==> src/rtl/rotary_pkg.sv <==
// rtl/rotary_pkg.sv - shared types and nibble helper for the rotary hex-entry editor
package rotary_pkg;

  typedef enum logic [1:0] {S_ADDR, S_DATA, S_WRITE} state_t;

  localparam int NIBBLE_W = 4;

  // dir = 1 steps up, dir = 0 steps down; wraps within the nibble, never carries
  function automatic logic [NIBBLE_W-1:0] nibble_step(input logic [NIBBLE_W-1:0] value,
                                                       input logic                dir);
    return dir ? value + 4'd1 : value - 4'd1;
  endfunction

endpackage

==> src/rtl/nibble_field_reg.sv <==
// rtl/nibble_field_reg.sv - W-bit register with nibble-indexed inc/dec and whole-word increment
module nibble_field_reg
  import rotary_pkg::*;
#(
  parameter int W = 8
) (
  input  logic         clk,
  input  logic         rst_n,
  input  logic         inc,
  input  logic         dec,
  input  logic [1:0]   sel,
  input  logic         bump,
  output logic [W-1:0] value
);

  localparam int NIBBLES = W / NIBBLE_W;

  always_ff @(posedge clk or negedge rst_n) begin
    if (!rst_n) begin
      value <= '0;
    end else if (bump) begin
      value <= value + {{(W-1){1'b0}}, 1'b1};
    end else if (inc ^ dec) begin
      for (int i = 0; i < NIBBLES; i++) begin
        if (sel == 2'(i))
          value[i*NIBBLE_W +: NIBBLE_W] <= nibble_step(value[i*NIBBLE_W +: NIBBLE_W], inc);
      end
    end
  end

endmodule

==> src/rtl/rotary_entry_controller.sv <==
// rtl/rotary_entry_controller.sv - rotary-encoder-driven address/data hex entry with req/ack write handoff
// Optional ADDR_AUTOINC_EN: after each write, bump the address and resume at the data MSB nibble.
module rotary_entry_controller
  import rotary_pkg::*;
#(
  parameter int ADDR_W = 8,
  parameter int DATA_W = 8
) (
  input  logic              clk,
  input  logic              rst_n,
  input  logic              right,
  input  logic              left,
  input  logic              down,
  input  logic              wr_ack,
  output logic              wr_req,
  output logic [ADDR_W-1:0] wr_addr,
  output logic [DATA_W-1:0] wr_data,
  output logic              cursor_field,
  output logic [1:0]        cursor_digit,
  output logic              busy
);

  localparam logic [1:0] ADDR_MSB = 2'(ADDR_W / NIBBLE_W - 1);
  localparam logic [1:0] DATA_MSB = 2'(DATA_W / NIBBLE_W - 1);

  state_t state;

  // a press cancels any rotation in the same cycle; opposing rotations cancel each other
  logic rot_ok, edit_addr, edit_data, addr_bump;
  assign rot_ok    = (right ^ left) & ~down;
  assign edit_addr = rot_ok && (state == S_ADDR);
  assign edit_data = rot_ok && (state == S_DATA);

`ifdef ADDR_AUTOINC_EN
  assign addr_bump = (state == S_WRITE) && wr_ack;
`else
  assign addr_bump = 1'b0;
`endif

  nibble_field_reg #(.W(ADDR_W)) u_addr (
    .clk   (clk),
    .rst_n (rst_n),
    .inc   (edit_addr & right),
    .dec   (edit_addr & left),
    .sel   (cursor_digit),
    .bump  (addr_bump),
    .value (wr_addr)
  );

  nibble_field_reg #(.W(DATA_W)) u_data (
    .clk   (clk),
    .rst_n (rst_n),
    .inc   (edit_data & right),
    .dec   (edit_data & left),
    .sel   (cursor_digit),
    .bump  (1'b0),
    .value (wr_data)
  );

  always_ff @(posedge clk or negedge rst_n) begin
    if (!rst_n) begin
      state        <= S_ADDR;
      cursor_field <= 1'b0;
      cursor_digit <= ADDR_MSB;
      wr_req       <= 1'b0;
      busy         <= 1'b0;
    end else begin
      case (state)
        S_ADDR: begin
          if (down) begin
            if (cursor_digit != 2'd0) begin
              cursor_digit <= cursor_digit - 2'd1;
            end else begin
              state        <= S_DATA;
              cursor_field <= 1'b1;
              cursor_digit <= DATA_MSB;
            end
          end
        end
        S_DATA: begin
          if (down) begin
            if (cursor_digit != 2'd0) begin
              cursor_digit <= cursor_digit - 2'd1;
            end else begin
              state  <= S_WRITE;
              wr_req <= 1'b1;
              busy   <= 1'b1;
            end
          end
        end
        S_WRITE: begin
          if (wr_ack) begin
            wr_req <= 1'b0;
            busy   <= 1'b0;
`ifdef ADDR_AUTOINC_EN
            state        <= S_DATA;
            cursor_field <= 1'b1;
            cursor_digit <= DATA_MSB;
`else
            state        <= S_ADDR;
            cursor_field <= 1'b0;
            cursor_digit <= ADDR_MSB;
`endif
          end
        end
        default: begin
          state        <= S_ADDR;
          cursor_field <= 1'b0;
          cursor_digit <= ADDR_MSB;
          wr_req       <= 1'b0;
          busy         <= 1'b0;
        end
      endcase
    end
  end

endmodule

==> config.mk <==
export PLATFORM = ihp-sg13g2
export DESIGN_NAME = rotary_entry_controller
export DESIGN_NICKNAME = d
export VERILOG_FILES = /design/src/rtl/rotary_pkg.sv /design/src/rtl/nibble_field_reg.sv /design/src/rtl/rotary_entry_controller.sv
export SDC_FILE = /design/constraint.sdc
export NUM_CORES = 1
export LEC_CHECK = 0
export BUFFER_PORTS_ARGS = -buffer_cell sg13g2_buf_2
export CORE_MARGIN = 35
export CORE_UTILIZATION = 50
export CTS_BUF_LIST = sg13g2_buf_8
export DETAILED_ROUTE_END_ITERATION = 7
export MAX_ROUTING_LAYER = Metal4
export PLACE_DENSITY = 0.75
export SYNTH_ARGS = -nofsm -noshare
export SYNTH_HDL_FRONTEND = slang
export SYNTH_SLANG_ARGS = --single-unit
==> constraint.sdc <==
create_clock -name clk -period 1.2 [get_ports clk]
set_input_delay 0.24 -clock clk [delete_from_list [all_inputs] [get_ports clk]]
set_output_delay 0.24 -clock clk [all_outputs]
set_load 0.005 [all_outputs]
* Yosys cells after proc, flatten, opt, wreduce, memory -nomap -nowiden
Index checks and enable logic that the tools add are counted.
** Cells by class
- Add/subtract/negate cells :: 9
- Eq/ne operators :: 9
- Mux-type cells :: 21
- Bitwise operators :: 11
- Reductions and logical operators :: 13
** Operators with widths (count)
- 2-bit 2-to-1 mux :: 10
- 4-bit by 1-bit adder with 4-bit output, second input constant :: 4
- 4-bit 2-to-1 mux :: 4
- 4-bit by 1-bit subtractor with 4-bit output, second input constant :: 4
- 2-bit one-hot mux with 3 select lines :: 2
- 4-bit AND reduction :: 3
- 2-bit inequality test, second input constant :: 5
- 2-bit AND reduction :: 4
- 1-bit one-hot mux with 3 select lines :: 2
- 1-bit AND :: 5
- 5-bit AND reduction :: 1
- 2-bit by 1-bit == test with 1-bit output, second input constant :: 2
- 2-bit zero test :: 2
- 1-bit 2-to-1 mux :: 3
- 1-bit NOT :: 3
- 1-bit XOR :: 3
- 2-bit == test, second input constant :: 1
- 1-bit logical AND :: 2
- 2-bit by 1-bit inequality test with 1-bit output, second input constant :: 1
- 2-bit nonzero test :: 1
- 2-bit by 1-bit subtractor with 2-bit output, second input constant :: 1
** Word-level totals
- Register bits after elaboration :: 22
- Input port bits :: 6
- Output and inout bits :: 21
- Word-level logic and storage cells :: 71

* Longest topological paths before layout
- Depth in word-level cells :: 6
- Depth in mapped cells :: 6

* By module
From an unflattened synthesis, not the netlist that was laid out.
** Unflattened totals
- Cells, all modules :: 154
- Area total of the unflattened synthesis :: 2476.7 µm²
** Modules (own cells, without submodules)
- nibble_field_reg at u_data :: times used 1, cells each 67, area each 1008.8 µm², seq. area each 391.9 µm²
- nibble_field_reg at u_addr :: times used 1, cells each 51, area each 907.2 µm², seq. area each 391.9 µm²
- rotary_entry_controller :: times used 1, cells each 36, area each 560.6 µm², seq. area each 293.9 µm²

* Worst setup path after synthesis
OpenSTA, ideal clock, no wires.
- Path type :: input port to flip-flop
- From :: input right
- To :: register u_data.value[1]
- Library setup time :: 124 ps
- Data arrival time :: 857 ps
- Setup slack :: 219 ps
- Stages on the path :: 5
- Buffers on the path :: 1
- Cell sequence :: nor2b_1 buf_2 nand3_1 a21oi_1 xor2_1
** On the way
- Cells in the longest elaborated chain, start to end :: 6
- Elaborated cells on any way between the ends :: 8
- Classes of those cells :: 1 x mux; 5 x bitwise; 2 x reduce/logical
** RTL lines
- start, declared :: RTL line rotary_entry_controller.sv:11 : input logic right,
- 1-bit XOR :: RTL line rotary_entry_controller.sv:30 : assign rot_ok = (right ^ left) & ~down;
- 1-bit AND :: RTL line rotary_entry_controller.sv:30
- 1-bit logical AND :: RTL line rotary_entry_controller.sv:32 : assign edit_data = rot_ok && (state == S_DATA);
- 1-bit AND (on tied branches) :: RTL line rotary_entry_controller.sv:53, rotary_entry_controller.sv:54
- 1-bit XOR :: RTL line nibble_field_reg.sv:23 : end else if (inc ^ dec) begin
- 2-bit AND reduction (no source line)
- end signal, assigned :: RTL line nibble_field_reg.sv:22 : value <= value + {{(W-1){1'b0}}, 1'b1};
- end signal, assigned by index :: RTL line nibble_field_reg.sv:26 : value[i*NIBBLE_W +: NIBBLE_W] <= nibble_step(value[i*NIBBLE_W +: NIBBLE_W], inc);
- end, declared :: RTL line nibble_field_reg.sv:13 : output logic [W-1:0] value
Several ways; a longest one is shown, not always the timed one.
A chain may end at the register's enable or synchronous reset.

* Final worst setup path
- From :: register state[1]
- To :: register u_addr.value[2]
** On the way
- Cells in the longest elaborated chain, start to end :: 5
- Elaborated cells on any way between the ends :: 7
- Classes of those cells :: 1 x mux; 3 x bitwise; 3 x reduce/logical
** RTL lines
- start, declared :: RTL line rotary_entry_controller.sv:26 : state_t state;
- start signal, assigned :: RTL line rotary_entry_controller.sv:62 : state <= S_ADDR;
- start signal, assigned :: RTL line rotary_entry_controller.sv:74 : state <= S_DATA;
- start signal, assigned :: RTL line rotary_entry_controller.sv:85 : state <= S_WRITE;
- 2-bit zero test * :: RTL line rotary_entry_controller.sv:31 : assign edit_addr = rot_ok && (state == S_ADDR);
- 1-bit logical AND * :: RTL line rotary_entry_controller.sv:31
- 1-bit AND (on tied branches) :: RTL line rotary_entry_controller.sv:43, rotary_entry_controller.sv:44
- 1-bit XOR :: RTL line nibble_field_reg.sv:23
- 2-bit AND reduction (no source line)
- end signal, assigned :: RTL line nibble_field_reg.sv:22
- end signal, assigned by index :: RTL line nibble_field_reg.sv:26
- end, declared :: RTL line nibble_field_reg.sv:13
Every way passes the cells marked *; elsewhere a longest branch is shown, timed or not.

==> impl_metrics.toml <==
[pwr]
power_density_nw_per_um2 = 1170
power_switching_w = 0.000814
power.total_w = 0.00302
power.internal_w = 0.00220
p_leak_nw = 100
ir_drop_uv = 4430
switching_share = 0.270
seq_power_share = 0.568
power_frac_comb = 0.268
p_clk_frac = 0.164

[timing]
finalSetupViolCount = 0
finClkSkew_ns = 0.00229
relSlewSlack = 0.909
drv_fanout = 0
fin_crit_sh = 0.871
fmax_ghz = 0.957
worst_hold_slack_ns = 0.279
tightest_slew_ns = 0.228
tns_ns = 0
finalCriticalPeriod_ns = 1.04
slew_viol_final = 0
final_hold_viol_count = 0
grt_setup_unrepaired = "no"

[worst_setup_path]
critPathKind = "reg2reg"
cp_max_fo = 8
cp-end-kind = "flip-flop"
critPathLaunchType = "flip-flop"
worstPathRequired_ns = 1.21
critical-path-max-stage-delay_ns = 0.23
cp_slowest_cell = "dfrbpq_1"
arrival_ns = 1.06
path_cells = "nor2_2 > buf_2 > buf_1 > a21oi_1 > o21ai_1 > xnor2_1"

[drt]
drc = 0
drt-wirelength-per-cell_um = 25.3
drtIter0Drc = 65
routed_wl_mm = 4.22
vias = 965
ant_nets = 0
first_pass_iters = 4
avgViaCountPerCell = 5.78

[flow_run]
max_cap_violations = 0

[layout]
final_area_um2 = 2590
diodes = 0
drive_gt1_frac = 0.216
area_growth_syn_to_layout_pct = 17.5
final_util = 0.646
nNetsFinal = 173

[synth]
synth-seq-cells = 22
avgSynthCellArea_um2 = 17.1
synth_area_um2 = 2200
ys_types = 25
syn_nets = 135
yosysSeqAreaShare = 0.489
yosysWarnings = 1
synth-main-ff-cell = "dfrbpq_1"
syn_inst = 129

[clock_tree]
cts_hold_buffers = 0
post-cts-setup-buffers = 0
cts.htree.levels = 2
insertion_delay_ns = 0.14
numCtsBuffers = 5
cts_num_sinks = 22
post_cts_resized = 0
cts_root_buf = "buf_8"
clk_path_buf_depth = 2
clkTransAtPathRegs_ns = 0.03
cts_tree = "done"

[global_route]
grt_remaining_overflow = 0
grt_usage = 0.0441
grt_max_degree = 9
antenna_found_initial = 0
grt_pass1_wl_mm = 6.30
grt_pass1_vias = 957

[floorplanning]
num_rows = 16
nWellTaps = 0
fp.dieW_um = 136
die_area_um2 = 18600
initial_core_util = 0.550
pin_count = 27
die_h_um = 136
core_um2 = 4010

[placement]
post_dp_cell_area_um2 = 2460
hpwl_mm = 3.39
place_congestion = 0.617
io_buffers = 26

[outcome]
status = "finished, final reports clean"

[hold_path]
holdCritPathClass = "reg2reg"
## worst max-delay path: cells and delay by family (launching register included)
kind,cells,cell delay [ns]
simple gates,1,0.15
compound gates,2,0.18
xor+xnor,1,0.11
flops,1,0.23
buf+inv,2,0.25
## cell usage after synthesis, types with 2 or more instances
| cell | instances | share of area |
|---|---|---|
| dfrbpq_1 | 22 | 0.49 |
| o21ai_1 | 15 | 0.062 |
| a21oi_1 | 12 | 0.049 |
| xnor2_1 | 10 | 0.066 |
| nor2_1 | 9 | 0.030 |
| xor2_1 | 9 | 0.059 |
| nand3_1 | 8 | 0.033 |
| nor3_1 | 5 | 0.021 |
| or2_1 | 5 | 0.021 |
| and2_1 | 3 | 0.012 |
| and4_1 | 3 | 0.020 |
| buf_2 | 3 | 0.012 |
| inv_1 | 3 | 0.0074 |
| nand2b_1 | 3 | 0.012 |
| nand3b_1 | 3 | 0.017 |
| nand4_1 | 3 | 0.015 |
| nor2b_1 | 3 | 0.012 |
| a21o_1 | 2 | 0.012 |
| or3_1 | 2 | 0.012 |
## flip-flops by register name, indices dropped and copies added, names as in the netlist
register      cells
busy              1
cursor_digit      2
cursor_field      1
state             2
u_addr.value      8
u_data.value      8
## path summary, 6_finish.rpt
path	start	endpoint	slack, ns	cells after the start
max reg2reg	state[1]	u_addr.value[2]	0.16	6
max	state[1]	u_addr.value[2]	0.16	6
min	u_data.value[7]	u_data.value[7]	0.28	1
min in group asynchronous	rst_n	u_data.value[3]	0.34	1
min reg2reg	u_data.value[7]	u_data.value[7]	0.28	1
max in group asynchronous	rst_n	cursor_field	0.65	2
## power groups by stage
stage / Combinational (W) / Sequential [W] / Clock, W
6_report: 0.000808 / 0.00171 / 0.000494
5_1_grt: 0.000918 / 0.00176 / 0.000527
4_1_cts: 0.000842 / 0.00172 / 0.000501
3_5_place_dp: 0.000832 / 0.00172 / 0
3_3_place_gp: 0.000819 / 0.00170 / 0
2_1_floorplan: 0.000490 / 0.00167 / 0
## kinds of logic after synthesis
family	after synthesis	synth area share
compound gates	29	0.123
flops	22	0.489
xor+xnor	19	0.125
buf+inv	8	0.0338
simple gates	51	0.229
## layer usage
layer   up-vias  track usage  wire length (um)  share of wire
Metal5        -            -                 0              0
Metal4        0            0                51          0.012
Metal3       10       0.0506              1800           0.43
Metal2      412       0.0798              2380           0.56
Metal1      543            -                 -              -
## placed cells by master (no fill, tap or decap), drive strengths merged, types with 5 or more instances in the layout
cell type | netlist | layout
nand3 | 8 | 8
or2 | 5 | 5
buf | 5 | 41
dfrbpq | 22 | 22
nor2 | 10 | 10
o21ai | 15 | 15
xnor2 | 10 | 10
a21oi | 12 | 12
xor2 | 9 | 9
nor3 | 5 | 5
inv | 3 | 5
## cell type report
class,instances,area [um^2]
inverters,3,16.3
clock inverters,2,10.9
multi-input cells,99,1050
repair buffers,36,314
flip-flops and latches,22,1080
clock buffers,5,118
fillers,221,1420
## metrics by stage
step           instances  setup slack [ns]
2_1_floorplan        129             0.219
5_1_grt              167            0.0537
6_report             167             0.155
3_3_place_gp         160             0.116
4_1_cts              167             0.152
3_5_place_dp         160            0.0861
Power figures use the tool's default switching activity.
